File: config.mk
export PLATFORM = asap7
export DESIGN_NAME = mux4_rr_arbiter
export DESIGN_NICKNAME = d
export VERILOG_FILES = /design/src/rtl/mux4_rr_arbiter.sv
export SDC_FILE = /design/constraint.sdc
export NUM_CORES = 1
export LEC_CHECK = 0
export ABC_CLOCK_PERIOD_IN_PS = 480
export BUFFER_PORTS_ARGS = -buffer_cell BUFx4_ASAP7_75t_R
export CAP_MARGIN = 20
export CELL_PAD_IN_SITES_DETAIL_PLACEMENT = 1
export CELL_PAD_IN_SITES_GLOBAL_PLACEMENT = 1
export CORE_MARGIN = 1.2
export CORE_UTILIZATION = 45
export CORNER = TC
export DETAILED_ROUTE_END_ITERATION = 6
export MAX_ROUTING_LAYER = M5
export PLACE_DENSITY = 0.89
export SETUP_SLACK_MARGIN = 2.0
export SYNTH_ARGS = -nofsm -noshare
export SYNTH_HDL_FRONTEND = slang
export SYNTH_SLANG_ARGS = --single-unit
File: constraint.sdc
# times in ps, capacitances in fF
create_clock -name clk -period 480 [get_ports clk]
set_input_delay 96 -clock clk [delete_from_list [all_inputs] [get_ports clk]]
set_output_delay 96 -clock clk [all_outputs]
set_load 0.5 [all_outputs]
File: src/rtl/mux4_rr_arbiter.sv
// Round-robin arbiter for a 4:1 data mux with a bounded hold time per owner.
// A grant ends on done, when the owner drops its request, or after MAX_HOLD cycles.
module mux4_rr_arbiter #(
  parameter int unsigned MAX_HOLD = 8
) (
  input  logic       clk,
  input  logic       rst,
  input  logic [3:0] req,
  input  logic       done,
  output logic [3:0] gnt,
  output logic [1:0] sel,
  output logic       busy
);

  localparam logic [0:0] IDLE  = 1'b0;
  localparam logic [0:0] GRANT = 1'b1;

  // The hold counter starts at zero on the first owned cycle, so MAX_HOLD-1 is the last one.
  localparam logic [3:0] HOLD_LIMIT = 4'(MAX_HOLD - 1);

  logic [0:0] state;
  logic [1:0] last;
  logic [3:0] hold;
  logic [1:0] winner;
  logic       release_now;

  // Searching from last+1 and wrapping ends on last itself, so the owner is only re-picked when alone.
  function automatic logic [1:0] rr_pick(input logic [1:0] from, input logic [3:0] r);
    logic [1:0] pick;
    logic [1:0] idx;
    logic       found;
    pick  = from;
    found = 1'b0;
    for (int k = 1; k <= 4; k++) begin
      idx = from + 2'(k);
      if (!found && r[idx]) begin
        pick  = idx;
        found = 1'b1;
      end
    end
    return pick;
  endfunction

  always_comb begin
    winner      = rr_pick(last, req);
    release_now = done || !req[sel] || (hold == HOLD_LIMIT);
  end

  always_ff @(posedge clk) begin
    if (rst) begin
      state <= IDLE;
      gnt   <= 4'b0000;
      sel   <= 2'd0;
      last  <= 2'd3;
      hold  <= 4'd0;
    end else begin
      case (state)
        IDLE: begin
          if (req != 4'b0000) begin
            state <= GRANT;
            gnt   <= 4'b0001 << winner;
            sel   <= winner;
            last  <= winner;
            hold  <= 4'd0;
          end
        end
        GRANT: begin
          if (release_now) begin
            hold <= 4'd0;
            if (req != 4'b0000) begin
              gnt  <= 4'b0001 << winner;
              sel  <= winner;
              last <= winner;
            end else begin
              state <= IDLE;
              gnt   <= 4'b0000;
            end
          end else begin
            hold <= hold + 4'd1;
          end
        end
        default: begin
          state <= IDLE;
          gnt   <= 4'b0000;
        end
      endcase
    end
  end

  assign busy = (state == GRANT);

endmodule

File: asap7_excerpts/config.mk
# Some lines of asap7/config.mk
# A value set with ?= is a default, which the design's own settings replace.
export DONT_USE_CELLS          = *x1p*_ASAP7* *xp*_ASAP7*
export DONT_USE_CELLS          += SDF* ICG*
export PLACE_DENSITY ?= 0.60
export MIN_ROUTING_LAYER       ?= M2
export MIN_CLK_ROUTING_LAYER   ?= M4
export MAX_ROUTING_LAYER       ?= M7
File: asap7_excerpts/tech.lef
# Some lines of asap7/lef/asap7_tech_1x_201209.lef
LAYER M2
  TYPE ROUTING ;
  DIRECTION HORIZONTAL ;
  WIDTH 0.018 ;
  PITCH 0.045 0.036 ;
END M2
LAYER M3
  TYPE ROUTING ;
  DIRECTION VERTICAL ;
  PITCH 0.036 ;
  WIDTH 0.018 ;
END M3
LAYER M4
  TYPE ROUTING ;
  DIRECTION HORIZONTAL ;
  PITCH 0.048 ;
  WIDTH 0.024 ;
END M4
LAYER M5
  TYPE ROUTING ;
  DIRECTION VERTICAL ;
  PITCH 0.048 ;
  WIDTH 0.024 ;
END M5
LAYER M6
  TYPE ROUTING ;
  DIRECTION HORIZONTAL ;
  PITCH 0.064 ;
  WIDTH 0.032 ;
END M6
LAYER M7
  TYPE ROUTING ;
  DIRECTION VERTICAL ;
  PITCH 0.064 ;
  WIDTH 0.032 ;
  TYPE ROUTING ;
  DIRECTION VERTICAL ;
END M7
# Some lines of asap7/lef/asap7sc7p5t_28_R_1x_220121a.lef
SITE asap7sc7p5t
  CLASS CORE ;
  SIZE 0.054 BY 0.270 ;
END asap7sc7p5t
File: asap7_excerpts/setRC.tcl
# Some lines of asap7/setRC.tcl
# Resistance in kohm and capacitance in fF, per um of wire. Final timing uses extracted values instead.
set_layer_rc -layer M2 -resistance 4.62311E-02 -capacitance 1.84542E-01
set_layer_rc -layer M3 -resistance 3.63251E-02 -capacitance 1.53955E-01
set_layer_rc -layer M4 -resistance 2.03083E-02 -capacitance 1.89434E-01
set_layer_rc -layer M5 -resistance 1.93005E-02 -capacitance 1.71593E-01
set_layer_rc -layer M6 -resistance 1.18619E-02 -capacitance 1.76146E-01
set_layer_rc -layer M7 -resistance 1.25311E-02 -capacitance 1.47030E-01
set_wire_rc -signal -resistance 3.23151E-02 -capacitance 1.73323E-01
set_wire_rc -clock -resistance 5.13971E-02 -capacitance 1.44549E-01
File: asap7_excerpts/cells.lib
/* Excerpt of the cell library that the flow read, with its values unchanged. It holds, for a
   selection of cell families, the type with the most instances after synthesis (run 1). It also
   covers part of the worst setup path after layout (run 1). Some of that path's arcs have their
   delay table, in full. Of an arc's conditions, only those that set its delay on the path are kept.
   The other tables are samples, cut to their first index points. Units and nominal conditions, the
   same in each file, are given once. Everything else is left out. */
/* asap7/lib/NLDM/asap7sc7p5t_INVBUF_RVT_TT_nldm_220122.lib.gz */
library (asap7sc7p5t_INVBUF_RVT_TT_nldm_211120) {
  delay_model : table_lookup;
  capacitive_load_unit (1,ff);
  leakage_power_unit : "1pW";
  time_unit : "1ps";
  voltage_unit : "1V";
  nom_temperature : 25;
  nom_voltage : 0.7;
  operating_conditions (PVT_0P7V_25C) {
    process : 1;
    temperature : 25;
    voltage : 0.7;
  }
  cell (INVx1_ASAP7_75t_R) {
    area : 0.04374;
    leakage_power () {
      value : 51.1588;
    }
    pin (Y) {
      direction : output;
      function : "!A";
      max_capacitance : 46.08;
    }
    pin (A) {
      direction : input;
      capacitance : 0.619928;
    }
  }
}
/* asap7/lib/NLDM/asap7sc7p5t_OA_RVT_TT_nldm_211120.lib.gz */
library (asap7sc7p5t_OA_RVT_TT_nldm_211120) {
  lu_table_template (delay_template_7x7_x1) {
    variable_1 : input_net_transition;
    variable_2 : total_output_net_capacitance;
  }
  power_lut_template (power_template_7x7_x1) {
    variable_1 : input_transition_time;
    variable_2 : total_output_net_capacitance;
  }
  cell (OA21x2_ASAP7_75t_R) {
    area : 0.10206;
    leakage_power () {
      value : 177.822;
    }
    pin (Y) {
      direction : output;
      function : "(A1 * B) + (A2 * B)";
      max_capacitance : 92.16;
      timing () {
        related_pin : "B";
        timing_sense : positive_unate;
        timing_type : combinational;
        when : "(A1 * !A2)";
        cell_fall (delay_template_7x7_x1) {
          index_1 ("5, 10, 20, 40, 80, 160, 320");
          index_2 ("1.44, 2.88, 5.76, 11.52, 23.04, 46.08, 92.16");
          values ( \
            "16.9089, 19.8966, 25.0504, 34.6623, 53.4749, 90.9577, 165.795", \
            "18.7101, 21.695, 26.8477, 36.534, 55.3382, 92.8392, 167.642", \
            "22.3075, 25.2924, 30.4652, 40.0904, 58.9273, 96.4172, 171.268", \
            "28.3945, 31.4929, 36.7573, 46.3906, 65.257, 102.726, 177.593", \
            "36.7889, 40.1235, 45.6043, 55.4034, 74.2957, 111.751, 186.578", \
            "48.1863, 51.918, 57.7729, 67.7989, 86.6876, 124.128, 198.964", \
            "63.6884, 67.9923, 74.4557, 84.8882, 103.901, 141.344, 216.153" \
          );
        }
      }
      internal_power () {
        related_pin : "B";
        when : "(!A1 * A2)";
        rise_power (power_template_7x7_x1) {
          index_1 ("5, 10, 20");
          index_2 ("1.44, 2.88");
          values ( \
            "0.171632, 0.179926", \
            "0.167973, 0.176017", \
            "0.163838, 0.167562" \
          );
        }
      }
    }
    pin (A1) {
      direction : input;
      capacitance : 0.554684;
    }
    pin (A2) {
      direction : input;
      capacitance : 0.584891;
    }
    pin (B) {
      direction : input;
      capacitance : 0.572654;
    }
  }
}
/* asap7/lib/NLDM/asap7sc7p5t_SEQ_RVT_TT_nldm_220123.lib */
library (asap7sc7p5t_SEQ_RVT_TT_nldm_220123) {
  power_lut_template (passive_power_template_7x1) {
    variable_1 : input_transition_time;
  }
  cell (DFFHQNx1_ASAP7_75t_R) {
    area : 0.2916;
    leakage_power () {
      value : 229.737;
    }
    pin (QN) {
      direction : output;
      function : "IQN";
      max_capacitance : 46.08;
    }
    pin (CLK) {
      direction : input;
      capacitance : 0.474736;
      internal_power () {
        when : "(!D * !QN)";
        fall_power (passive_power_template_7x1) {
          index_1 ("5, 10");
          values ( \
            "0.573837, 0.570405" \
          );
        }
      }
    }
    pin (D) {
      direction : input;
      capacitance : 0.558822;
    }
    ff (IQN,IQNN) {
      clocked_on : "CLK";
      next_state : "!D";
    }
  }
}
/* asap7/lib/NLDM/asap7sc7p5t_SIMPLE_RVT_TT_nldm_211120.lib.gz */
library (asap7sc7p5t_SIMPLE_RVT_TT_nldm_211120) {
  lu_table_template (delay_template_7x7_x1) {
    variable_1 : input_net_transition;
    variable_2 : total_output_net_capacitance;
  }
  cell (NAND2x1_ASAP7_75t_R) {
    area : 0.08748;
    leakage_power () {
      value : 91.2355;
    }
    pin (Y) {
      direction : output;
      function : "(!A) + (!B)";
      max_capacitance : 46.08;
    }
    pin (A) {
      direction : input;
      capacitance : 0.990183;
    }
    pin (B) {
      direction : input;
      capacitance : 0.990331;
    }
  }
  cell (NAND2x2_ASAP7_75t_R) {
    area : 0.1458;
    pin (Y) {
      direction : output;
      function : "(!A) + (!B)";
      max_capacitance : 92.16;
      timing () {
        related_pin : "B";
        timing_sense : negative_unate;
        timing_type : combinational;
        cell_rise (delay_template_7x7_x1) {
          index_1 ("5, 10, 20, 40, 80, 160, 320");
          index_2 ("1.44, 2.88, 5.76, 11.52, 23.04, 46.08, 92.16");
          values ( \
            "8.55846, 11.6375, 17.5814, 29.141, 52.0179, 97.6616, 188.907", \
            "10.295, 13.3457, 19.2224, 30.8196, 53.7091, 99.3381, 190.594", \
            "13.4508, 16.9193, 22.8014, 34.3481, 57.3793, 103.087, 194.19", \
            "17.9853, 22.6464, 30.0821, 42.0118, 64.8345, 110.384, 201.503", \
            "24.4276, 30.8978, 40.9095, 56.0028, 79.8764, 125.16, 216.191", \
            "33.6499, 42.5444, 56.2274, 77.4247, 108.551, 155.981, 247.081", \
            "47.8284, 59.1631, 78.1231, 107.036, 149.713, 212.42, 307.624" \
          );
        }
      }
    }
    pin (A) {
      direction : input;
      capacitance : 1.92205;
    }
    pin (B) {
      direction : input;
      capacitance : 2.03952;
    }
  }
  cell (OR3x1_ASAP7_75t_R) {
    area : 0.08748;
    leakage_power () {
      value : 98.7865;
    }
    pin (Y) {
      direction : output;
      function : "(A) + (B) + (C)";
      max_capacitance : 46.08;
    }
    pin (A) {
      direction : input;
      capacitance : 0.591509;
    }
    pin (B) {
      direction : input;
      capacitance : 0.553062;
    }
    pin (C) {
      direction : input;
      capacitance : 0.553348;
    }
  }
}
# After elaboration in Yosys (flattened, before gate mapping)
# Cells that the tools add are included.
# word_totals
ff_bits	13
input_bits	7
output_inout_bits	7
word_cells	63
# classes
add_sub_neg	4
order_cmp	5
eq_ne	3
n_shift	1
muxes	33
bitwise	1
n_reduce_logical	11
# op_table
operator	n
2-to-1 mux 4 bit	5
2-to-1 mux 2 bit	8
one-hot mux 4 bit (2 select lines)	2
< comparator 2 x 3 -> 1 bit (second input constant)	5
binary-select mux 1 bit (select 2 bit)	5
2-to-1 mux 1 bit	10
one-hot mux 2 bit (2 select lines)	2
adder 2 bit (second input constant)	2
adder 4 x 1 -> 4 bit (second input constant)	1
equality test 4 x 3 -> 1 bit (second input constant)	1
logical NOT 1 bit	4
nonzero test 4 bit	1
<< shifter 1 x 2 -> 4 bit (first input constant)	1
logical AND 1 bit	3
adder 2 x 1 -> 2 bit (second input constant)	1
logical OR 1 bit	2
!= test 2 x 1 -> 1 bit (second input constant)	1
!= test 2 bit (second input constant)	1
one-hot mux 1 bit (2 select lines)	1
AND reduction 2 bit	1
inverter 1 bit	1

# Longest topological paths before layout
# Gate-level depths: netlist (run 1).
# logic_depth
ltp_word	17
mapped_depth	7
mapped_depth_nobuf	6

# Least setup slack after synthesis (run 1)
# Ideal clock, no wire load.
# synth_timing
path_kind	input to register
from	input port req[0]
to	register gnt[1]
setup_time_ps	20.6
arrival_time_ps	250.6
required_time_ps	459.4
setup_slack_ps	208.9
cell_stages	5
n_path_buf	0
path_cell_list	OR4x1 -> OR2x2 -> OA21x2 -> OR3x1 -> NAND2x2
# synth_via
elab_chain_len	16
word_cells_on_any_way	35
classes_between	2 x eq/ne; 1 x shift; 21 x mux; 11 x reduce/logical
# synth_rtl
element	line	source
start: declaration	8	input logic [3:0] req,
binary-select mux 1 bit (select 2 bit)	36	if (!found && r[idx]) begin
2-to-1 mux 1 bit (implied by the code)	36	
2-to-1 mux 1 bit	36	
logical NOT 1 bit	36	
logical AND 1 bit	36	
2-to-1 mux 1 bit	36	
logical NOT 1 bit	36	
logical AND 1 bit	36	
2-to-1 mux 1 bit	36	
logical NOT 1 bit	36	
logical AND 1 bit	36	
2-to-1 mux 2 bit	36	
<< shifter 1 x 2 -> 4 bit	61, 71	
2-to-1 mux 4 bit	70	if (req != 4'b0000) begin
2-to-1 mux 4 bit	68	if (release_now) begin
one-hot mux 4 bit (2 select lines)	57	case (state)
end signal: assignment	61	gnt <= 4'b0001 << winner;
end signal: assignment	71	gnt <= 4'b0001 << winner;
end: declaration	10	output logic [3:0] gnt,
# Several ways; a longest one is shown, not always the timed one. The select of a mux whose other input is x is not followed.
# A chain may end at the register's enable or synchronous reset.

# Worst setup path in the final report (run 1)
# Ends and elaborated chain as after synthesis.

# Cells and area after synthesis (run 1), for the excerpt's cell types
# synth_cells_by_type
lib_cell	n	total_area_um2
INVx1	18	0.787
DFFHQNx1	13	3.791
OA21x2	9	0.919
NAND2x1	9	0.787
OR3x1	7	0.612
NAND2x2	1	0.146
types not in the excerpt (18)	35	3.703
all cells	92	10.745

# Worst setup path after layout (run 1), arc by arc
# Extracted parasitics: loads include the wires, and delays are computed at the effective capacitance, not at the whole load.
# layout_launch
path_kind	input to register
input_arrival_ps	96.0
# layout_arcs
lib_cell	pins	edge_in_out	input_wire_delay_ps	input_transition_ps	fanout	output_load_fF	cell_delay_ps	t_out_ps
BUFx4	A to Y	fall to fall	0.0	0.1	6	4.62	26.7	122.8
OR4x1	D to Y	fall to fall	0.4	16.5	5	3.85	53.1	176.2
OR2x2	B to Y	fall to fall	0.5	36.7	5	3.27	36.5	213.1
OA21x2	B to Y	fall to fall	0.2	18.1	5	3.76	26.0	239.3
OR3x1	C to Y	fall to fall	0.6	20.0	1	2.14	37.6	277.4
NAND2x2	B to Y	fall to rise	0.2	22.2	1	0.62	11.9	289.5
# layout_capture
arrival_time_ps	289.6
required_time_ps	510.5
setup_slack_ps	220.9

==> summary.txt, run 1 <==
Floorplan
  – Core Region: 22.1 sq um
  – Die area: 53.1 sq um
  – Initial core utilization: 48.7%
  – I/O pins: 14
  – Die height: 7.29 um
  – FP Rows: 17
  – Die width: 7.29 um

Worst hold path
  – Min-delay src: hold[3]
  – Hold Path Class: reg -> reg
  – Hold depth: 2
  – Hold Path End: hold[3]

Detailed routing
  – First-pass iteration count of the detailed router: 2
  – Vias post-DR: 787
  – DR iter-0 viols: 8
  – Via density: 5.58
  – DRC: 0
  – DRT antenna net count: 0
  – Wire per inst: 1.37 um
  – DRT Wirelength: 193 um

Pwr
  – Switch Pwr: 0.0000243 W
  – Cell Pwr Density: 6320 nW/um^2
  – Sequential power share: 48.3%
  – VDD IR-drop max: 1.91 mV
  – Sw Share: 29.3%
  – Comb power frac: 28.8%
  – Clk pwr share: 22.9%
  – Static leakage: 11.1 nW
  – Internal power: 0.0000586 W

Global route
  – Grt ovf: 0
  – First-pass GRT wire length: 343 um
  – GRT Total Usage: 6.82%
  – Largest net degree at the start of global routing: 13
  – Vias in the first global route: 849

Synth
  – Post-Syn Area: 10.7 sq um
  – Top cell type's share of synthesized area: 35.3%
  – Post-synth cell types: 24
  – Post-synth top area cell: DFFHQNx1
  – Post-synthesis sequential area ratio: 35.3%
  – Synth warnings: 1
  – Main combinational cell family by area after synthesis: simple AND/OR/NAND/NOR gates
  – Post-synthesis compound-gate area fraction: 23.5%
  – Syn Nets: 99
  – Cell count after synthesis: 92
  – Area share of fa/ha/maj cells after synthesis: 0%
  – Area contributors post-synth: DFFHQNx1 (35%), OA21x2 (8.5%), INVx1 (7.3%)
  – Avg Inst Size Synth: 0.117 sq um
  – Simple-gate area share of the yosys netlist: 29.4%
  – Post-synthesis xor/xnor area fraction: 1.63%
  – #FFs+latches synth: 13

Critical path
  – Reg2Reg Depth: 6
  – CP required: 510 ps
  – CP Launch Type: primary input
  – Worst r2r src: sel[0]
  – Kind of critical path: in -> reg
  – Crit. End Element: register
  – Crit-path max FO: 6
  – CP Data Arrival Time: 290 ps
  – Reg2reg end: gnt[1]
  – Worst R2R Setup Slack: 231 ps

Outcome
  – Status: completed

Clocking
  – Setup bufs post-CTS: 0
  – Longest Clk Path Bufs: 2
  – Post_cts resized: 0
  – Later-pin clock latency in the skew report: 43 ps
  – Num CTS Buffers: 3
  – Clock sink count: 13
  – H-tree levels: 1
  – Clock transition at path regs: 23 ps
  – Hold buffer count at CTS: 0
  – Root Buffer: BUFx2
  – CTS tree: done

Finish
  – Final instance area: 13.1 sq um
  – Final core occ: 59.5%
  – Fin nets: 115
  – Post-Layout Cell Count: 141
  – Fraction of layout cells with a size suffix above 1: 35.5%
  – Seq. cell area: 3.79 sq um
  – Filler cells: 177
  – Area of the multi-input gates: 5.86 sq um
  – Synthesis-to-layout area growth: 22.1%
  – Diode count: 0

STA
  – TNS Setup: 0 ps
  – Final setup skew: 3.48 ps
  – Final Hold Viols: 0
  – Unrepaired setup endpoints after global routing: no
  – F_max: 3.86 GHz
  – Headroom to the max-slew limit: 84.6%
  – Slew @ Worst Pin: 49.3 ps
  – Post-route clock period utilization: 54.0%
  – Setup Viol. Count Final: 0
  – Period minus WS final: 259 ps
  – Slew Viols, Final: 0

Place
  – Post-DP Area: 12.8 sq um
  – Port Buf Inserts: 13
  – DP Cell Count: 137
  – HPWL Detailed: 155 um
  – Gpl congestion: 0.488

Job
  – Max_cap viols: 0
-- final cells by class --
class / instances / area share (%)
inverter: 19 / 6.56
sequential: 13 / 28.9
multi-input combinational: 58 / 44.7
tap: 34 / 7.56
timing repair buffer: 13 / 10.1
clock buffer: 4 / 2.22
-- routing by layer --
layer	wire (um)	global-route usage [%]	vias up
M3	88	10.1	28
M2	77	10.2	410
M7	0	-	-
M1	-	-	338
M4	16	2.27	11
M6	0	-	0
M5	9	3.17	0
-- registers in the layout (all words and copies together), names as in the netlist --
register / count
gnt: 4
hold: 4
last: 2
sel: 2
busy: 1
-- placed cells by master, fill, tap and decap left out --
cell / Yosys / routed
OA211x2: 4 / 4
INVx1: 18 / 18
AOI211x1: 1 / 1
NAND2x2: 1 / 1
DFFHQNx1: 13 / 13
OR5x1: 2 / 2
OA22x2: 1 / 1
AO22x1: 2 / 2
OR3x1: 7 / 7
AND4x1: 3 / 3
AND3x1: 2 / 2
AND2x2: 3 / 3
OR2x2: 1 / 1
OAI21x1: 1 / 1
BUFx4: 0 / 13
XNOR2x1: 1 / 1
AND3x2: 1 / 1
AO21x1: 5 / 5
INVx3: 1 / 1
NAND2x1: 9 / 9
BUFx2: 0 / 4
OA21x2: 9 / 9
NOR2x1: 4 / 4
OR4x1: 1 / 1
-- worst max-delay path, cell delays in order --
cell,delay [ps]
BUFx4,27
OR4x1,53
OR2x2,36
OA21x2,26
OR3x1,38
NAND2x2,12
-- worst max-delay path by stage --
stage,cells after the start,start,end
after global placement,6,req[0],gnt[1]
after detailed placement,6,req[0],gnt[1]
after floorplan,5,req[0],gnt[1]
final,6,req[0],gnt[1]
after CTS,2,sel[0],sel[0]
after global routing,2,sel[0],sel[0]
-- cell families after synthesis --
kind of cell           count (synthesis)
buffers and inverters                 21
flip-flops                            13
XOR/XNOR                               1
AND/OR/NAND/NOR                       34
AO/OA/AOI/OAI                         23
-- cell usage after synthesis --
cell and number:
AND2x2 3, AND3x1 2, AND3x2 1, AND4x1 3, AO21x1 5, AO22x1 2
AOI211x1 1, BUFx3 1, BUFx6f 1, DFFHQNx1 13, INVx1 18, INVx3 1
NAND2x1 9, NAND2x2 1, NOR2x1 4, OA211x2 4, OA21x2 9, OA22x2 1
OAI21x1 1, OR2x2 1, OR3x1 7, OR4x1 1, OR5x1 2, XNOR2x1 1
-- power by group through the flow --
stage / clock (W) / combinational, W / sequential, W
after floorplan: 0 / 0.0000177 / 0.0000410
after global placement: 0 / 0.0000238 / 0.0000413
after detailed placement: 0 / 0.0000240 / 0.0000414
after CTS: 0.0000193 / 0.0000242 / 0.0000401
after global routing: 0.0000210 / 0.0000255 / 0.0000403
final: 0.0000190 / 0.0000239 / 0.0000400
-- through the flow --
stage               hold slack, ps  total power [W]  setup slack [ps]
finish                        60.0        0.0000829               221
global route                  63.8        0.0000868               215
CTS                           60.0        0.0000835               222
detailed placement            60.1        0.0000654               171
global placement              60.0        0.0000651               170
floorplan                     58.0        0.0000587               209
Note: power is estimated with default switching activity, not from simulation.
==> run 2, diff against run 1 <==
--- a/config.mk
+++ b/config.mk
@@ -5,17 +5,17 @@
 export SDC_FILE = /design/constraint.sdc
 export NUM_CORES = 1
 export LEC_CHECK = 0
-export ABC_CLOCK_PERIOD_IN_PS = 480
+export ABC_CLOCK_PERIOD_IN_PS = 220
 export BUFFER_PORTS_ARGS = -buffer_cell BUFx4_ASAP7_75t_R
 export CAP_MARGIN = 20
 export CELL_PAD_IN_SITES_DETAIL_PLACEMENT = 1
 export CELL_PAD_IN_SITES_GLOBAL_PLACEMENT = 1
 export CORE_MARGIN = 1.2
-export CORE_UTILIZATION = 45
+export CORE_UTILIZATION = 38
 export CORNER = TC
 export DETAILED_ROUTE_END_ITERATION = 6
 export MAX_ROUTING_LAYER = M5
-export PLACE_DENSITY = 0.89
+export PLACE_DENSITY = 0.81
 export SETUP_SLACK_MARGIN = 2.0
 export SYNTH_ARGS = -nofsm -noshare
 export SYNTH_HDL_FRONTEND = slang
==> constraint.sdc (replaced) <==
# times in ps, capacitances in fF
create_clock -name clk -period 220 [get_ports clk]
set_input_delay 44 -clock clk [delete_from_list [all_inputs] [get_ports clk]]
set_output_delay 44 -clock clk [all_outputs]
set_load 0.5 [all_outputs]
==> run 2 against run 1 <==
  * Routed wire length is 20% higher
  * Die area is 12% higher
  * Core utilization is 5.1 points lower
  * Critical path depth stayed put
  * Clock skew hardly changed
  * Total power is 140% higher
  * The flow now finishes with violations (negative setup slack)
  * First-iteration DRC count is 25% higher
  * Hold slack worse by 15 ps
  * Final area is 11% higher
  * Non-clock buffer count is 15 higher
  * Combinational power grew to 2.8 times the previous value
  * Critical endpoint is now gnt[3]
==> summary.txt, run 2 (synthesis results as in run 1) <==
Clocking
  – Root Buffer: BUFx2
  – H-tree levels: 1
  – Clock transition at path regs: 24 ps
  – Longest Clk Path Bufs: 2
  – CTS tree: done
  – Clock sink count: 13
  – Num CTS Buffers: 3
  – Later-pin clock latency in the skew report: 42 ps

STA
  – TNS Setup: -165 ps
  – Headroom to the max-slew limit: 83.9%
  – Post-route clock period utilization: 110%
  – Final setup skew: 3.45 ps
  – Setup Viol. Count Final: 11
  – Final Hold Viols: 0
  – Slew Viols, Final: 0
  – Setup WS post-layout: -22.9 ps
  – Slew @ Worst Pin: 51.7 ps
  – Period minus WS final: 243 ps
  – Hold WS: 44.5 ps
  – Unrepaired setup endpoints after global routing: yes
  – F_max: 4.12 GHz

Global route
  – Largest net degree at the start of global routing: 12
  – Grt ovf: 0
  – GRT Total Usage: 6.43%
  – First-pass GRT wire length: 371 um
  – Vias in the first global route: 878

Finish
  – Commonest non-fill, non-tap cells in the layout: INVx1 (17), BUFx3 (14), DFFHQNx1 (13), BUFx4 (13)
  – Final instance area: 14.6 sq um
  – Filler cells: 218
  – Fin nets: 130
  – Synthesis-to-layout area growth: 36.1%
  – Diode count: 0
  – Commonest non-fill, non-tap cell in the layout: INVx1
  – Largest regs: gnt: 4 flops, hold: 4 flops
  – Fraction of layout cells with a size suffix above 1: 44.3%

Detailed routing
  – DRT Wirelength: 231 um
  – DR iter-0 viols: 10
  – Vias post-DR: 881
  – Via density: 5.51
  – First-pass iteration count of the detailed router: 2
  – DRT antenna net count: 0
  – DRC: 0
  – Wire per inst: 1.44 um

Critical path
  – CP required: 249 ps
  – Crit-path max FO: 5
  – CP Launch Type: register
  – Cell chain of the critical path: NAND2x1 > OA21x2 > OA22x2 > NOR2x1 > OR5x1 > NAND2x1
  – Max incr delay on CP: 72 ps
  – Reg2reg end: gnt[3]
  – Worst r2r src: sel[0]
  – Family with the most delay on the worst path: simple AND/OR/NAND/NOR gates
  – CP Data Arrival Time: 272 ps
  – CP most frequent cell: NAND2x1
  – Reg2Reg Depth: 6
  – Slowest cell on crit path: DFFHQNx1
  – Crit path buffers/inverters: 0
  – Kind of critical path: reg -> reg
  – Worst R2R Setup Slack: -23 ps
  – Crit. End Element: register

Pwr
  – Cell Pwr Density: 13400 nW/um^2
  – Static leakage: 13.3 nW
  – VDD IR-drop max: 6.29 mV

Floorplan
  – Core Region: 26.9 sq um
  – Die width: 7.72 um
  – Die height: 7.72 um
  – Die area: 59.6 sq um
  – FP Rows: 19
  – I/O pins: 14
  – Initial core utilization: 40.0%

Place
  – Post-DP Area: 14.1 sq um
  – Port Buf Inserts: 13
  – HPWL Detailed: 183 um
  – Gpl congestion: 0.501

Worst hold path
  – Min-delay src: rst
  – Hold Path End: hold[2]
  – Hold depth: 3
  – Hold Path Class: in -> reg

Job
  – Max_cap viols: 0

Outcome
  – Status: finished, violations left
  – Failing checks: negative setup slack
==> run 2: changes by cell type in the layout (fill, tap and decap cells not counted), sizes merged <==
cell / before / now
BUF: 17 / 32
==> run 2: worst register-to-register path, stage by stage, from the launching register on <==
cell and delay, ps:
DFFHQNx1 72, NAND2x1 20, OA21x2 25, OA22x2 32
NOR2x1 19, OR5x1 51, NAND2x1 13
==> run 2: report_power, final <==
group	switching, W	internal, W	total, W	leakage, nW
clock	0.0000222	0.0000184	0.0000406	0.273
combinational	0.0000278	0.0000404	0.0000681	10.1
sequential	0.00000637	0.0000802	0.0000866	2.91
total	0.0000563	0.000139	0.000195	13.3
==> run 2: metal layers <==
metal / global-route usage, % / up-vias / routed length (um)
M7: - / - / 0
M3: 11.1 / 35 / 121
M6: - / 0 / 0
M4: 2.24 / 10 / 11
M2: 8.99 / 468 / 90
M1: - / 368 / -
M5: 1.58 / 0 / 8
==> run 2: timing repair <==
action	CTS	global route
pin swaps	5	4
resized for setup	0	1
hold buffers	0	0
setup buffers	1	1
gates cloned	0	0
endpoints found under the setup margin	11	11
==> run 2: final cells by class <==
cell class / count / area (sq um) / share of cell area [%]
Sequential cell: 13 / 3.79 / 25.9
Timing Repair Buffer: 28 / 2.70 / 18.4
Tap cell: 38 / 1.11 / 7.58
Clock buffer: 4 / 0.292 / 1.99
Inverter: 19 / 0.875 / 5.98
Multi-Input combinational cell: 58 / 5.86 / 40.1
==> run 2: per-stage QoR <==
| step | instances | power, W | setup slack [ps] | utilization (%) |
|---|---|---|---|---|
| detailed placement | 154 | 0.000156 | -29.3 | 52.6 |
| CTS | 159 | 0.000195 | -22.3 | 54.0 |
| global placement | 154 | 0.000154 | -25.8 | 52.6 |
| floorplan | 92 | 0.000128 | -16.4 | - |
| global route | 160 | 0.000203 | -30.3 | 54.4 |
| finish | 160 | 0.000195 | -22.9 | 54.4 |
==> run 2: worst max-delay path by stage <==
| stage | from | end | depth (start not counted) |
|---|---|---|---|
| after floorplan | sel[0] | gnt[1] | 7 |
| final | sel[0] | gnt[3] | 6 |
| after global routing | sel[0] | gnt[1] | 6 |
| after CTS | sel[0] | gnt[1] | 6 |
| after detailed placement | req[2] | gnt[1] | 7 |
| after global placement | req[2] | gnt[1] | 7 |
==> run 3, diff against run 2 <==
--- a/config.mk
+++ b/config.mk
@@ -5,17 +5,17 @@
 export SDC_FILE = /design/constraint.sdc
 export NUM_CORES = 1
 export LEC_CHECK = 0
-export ABC_CLOCK_PERIOD_IN_PS = 220
+export ABC_CLOCK_PERIOD_IN_PS = 285
 export BUFFER_PORTS_ARGS = -buffer_cell BUFx4_ASAP7_75t_R
 export CAP_MARGIN = 20
 export CELL_PAD_IN_SITES_DETAIL_PLACEMENT = 1
 export CELL_PAD_IN_SITES_GLOBAL_PLACEMENT = 1
 export CORE_MARGIN = 1.2
-export CORE_UTILIZATION = 38
+export CORE_UTILIZATION = 45
 export CORNER = TC
 export DETAILED_ROUTE_END_ITERATION = 6
 export MAX_ROUTING_LAYER = M5
-export PLACE_DENSITY = 0.81
+export PLACE_DENSITY = 0.89
 export SETUP_SLACK_MARGIN = 2.0
 export SYNTH_ARGS = -nofsm -noshare
 export SYNTH_HDL_FRONTEND = slang
==> constraint.sdc (replaced) <==
# times in ps, capacitances in fF
create_clock -name clk -period 285 [get_ports clk]
set_input_delay 57 -clock clk [delete_from_list [all_inputs] [get_ports clk]]
set_output_delay 57 -clock clk [all_outputs]
set_load 0.5 [all_outputs]
==> run 3 against run 2 <==
  * Sequential power fell by 22%
  * Final cell count fell by 11%
  * The flow now finishes without violations
  * Critical path depth did not move
  * Global-route usage rose by 1.8 points
  * Routed wire length fell by 0.87%
  * Core utilization rose by 5.5 points
  * Non-clock buffer count fell by 14
  * Largest power group unchanged
==> summary.txt, run 3 (synthesis results as in run 1) <==
Floorplan
  – Die height: 7.29 um
  – Die width: 7.29 um
  – I/O pins: 14
  – Die area: 53.1 sq um
  – Initial core utilization: 48.7%
  – FP Rows: 17
  – Core Region: 22.1 sq um

STA
  – TNS Setup: 0 ps
  – Period minus WS final: 254 ps
  – Final setup skew: 2.95 ps
  – Headroom to the max-slew limit: 83.8%
  – Slew Viols, Final: 0
  – Slew @ Worst Pin: 52.0 ps
  – Setup Viol. Count Final: 0
  – Hold WS: 40.7 ps
  – Final Hold Viols: 0
  – Post-route clock period utilization: 89.2%
  – Unrepaired setup endpoints after global routing: no
  – F_max: 3.94 GHz

Pwr
  – Cell Pwr Density: 10700 nW/um^2
  – VDD IR-drop max: 3.86 mV
  – Pwr Total: 0.000141 W
  – Static leakage: 11.3 nW

Global route
  – Grt ovf: 0
  – Vias in the first global route: 896
  – Largest net degree at the start of global routing: 13
  – First-pass GRT wire length: 399 um
  – GRT Total Usage: 8.20%

Place
  – Port Buf Inserts: 13
  – HPWL Detailed: 182 um
  – Gpl congestion: 0.486

Clocking
  – Later-pin clock latency in the skew report: 42 ps
  – Root Buffer: BUFx2
  – Longest Clk Path Bufs: 2
  – H-tree levels: 1
  – Hold buffer count at CTS: 0
  – Post_cts resized: 0
  – Clock transition at path regs: 25 ps
  – Clock sink count: 13
  – CTS tree: done
  – Setup bufs post-CTS: 0
  – Num CTS Buffers: 3

Critical path
  – Cell chain of the critical path: NAND2x1 > OA21x2 > OA22x2 > NOR2x1 > OR5x1 > NAND2x2
  – Worst Setup EP: gnt[1]
  – Reg2Reg Depth: 6
  – Slowest cell on crit path: DFFHQNx1
  – Worst R2R Setup Slack: 31 ps
  – CP Launch Type: register
  – Critical path origin: sel[0]
  – CP Data Arrival Time: 288 ps
  – Crit. End Element: register
  – Reg2reg end: gnt[1]
  – Crit-path max FO: 8
  – Kind of critical path: reg -> reg
  – Max incr delay on CP: 70 ps
  – CP required: 319 ps
  – Worst r2r src: sel[0]

Outcome
  – Status: completed

Finish
  – Diode count: 0
  – Largest regs: gnt: 4 flops, hold: 4 flops
  – Fraction of layout cells with a size suffix above 1: 36.1%
  – Synthesis-to-layout area growth: 22.9%
  – Commonest non-fill, non-tap cells in the layout: INVx1 (18), DFFHQNx1 (13), BUFx4 (13)
  – Commonest non-fill, non-tap cell in the layout: INVx1
  – Fin nets: 116

Detailed routing
  – Via density: 5.96
  – DRC: 0
  – Vias post-DR: 847
  – DRT antenna net count: 0
  – DRT Wirelength: 229 um
  – Max Used Layer: M5
  – DR WL M3: 118 um
  – M4 routed WL: 18 um
  – M2 WL: 84 um
  – Wire per inst: 1.61 um
  – First-pass iteration count of the detailed router: 2
  – DR iter-0 viols: 1

Job
  – Max_cap viols: 0

Worst hold path
  – Hold Path Class: in -> reg
## run 3: changes by cell type in the layout (fill, tap and decap cells not counted)
| cell | change |
|---|---|
| INVx2 | -1 |
| BUFx3 | -13 |
| INVx1 | +1 |
| BUFx6f | -1 |
## run 3: critical path, delay by kind of cell, from the launching register on
kind | cells | cell delay [ps]
AOI/OAI and AO/OA | 2 | 60
DFF | 1 | 70
and+or+nand+nor | 4 | 112
## run 3: layer usage
metal / vias up / GRT usage, %
M5: 0 / 2.58
M2: 456 / 11.4
M7: - / -
M6: 0 / -
M1: 340 / -
M4: 13 / 3.33
M3: 38 / 13.3
## run 3: final cells by class
type                    count  area [sq um]
repair buffers             14          1.41
clock buffers               4         0.292
multi-input cells          58          5.86
well taps                  34         0.991
fillers                   185          8.85
inverters                  19         0.860
flip-flops and latches     13          3.79
## run 3: power by group
group / switching (W) / leakage [nW] / internal, W
Combinational: 0.0000185 / 8.11 / 0.0000228
Clock: 0.0000181 / 0.273 / 0.0000142
Sequential: 0.00000574 / 2.91 / 0.0000619
## run 3: worst min-delay path by stage
stage / start / end / cells after the start / slack [ps]
2_1_floorplan: hold[3] / hold[3] / 2 / 58
3_3_place_gp: hold[3] / hold[3] / 2 / 60
3_5_place_dp: gnt[3] / gnt[3] / 2 / 62
4_1_cts: rst / hold[0] / 2 / 39
5_1_grt: rst / hold[0] / 2 / 40
6_report: rst / hold[0] / 2 / 41
## run 3: metrics by stage
| stage | area [sq um] | utilization, % | setup WS [ps] | instances |
|---|---|---|---|---|
| 2_1_floorplan | 10.7 | - | 40.4 | 92 |
| 3_5_place_dp | 12.9 | 58.6 | 14.9 | 138 |
| 5_1_grt | 13.2 | 59.9 | 21.7 | 142 |
| 3_3_place_gp | 12.9 | 58.6 | 19.7 | 138 |
| 4_1_cts | 13.2 | 59.9 | 31.3 | 142 |
| 6_report | 13.2 | 59.9 | 30.9 | 142 |
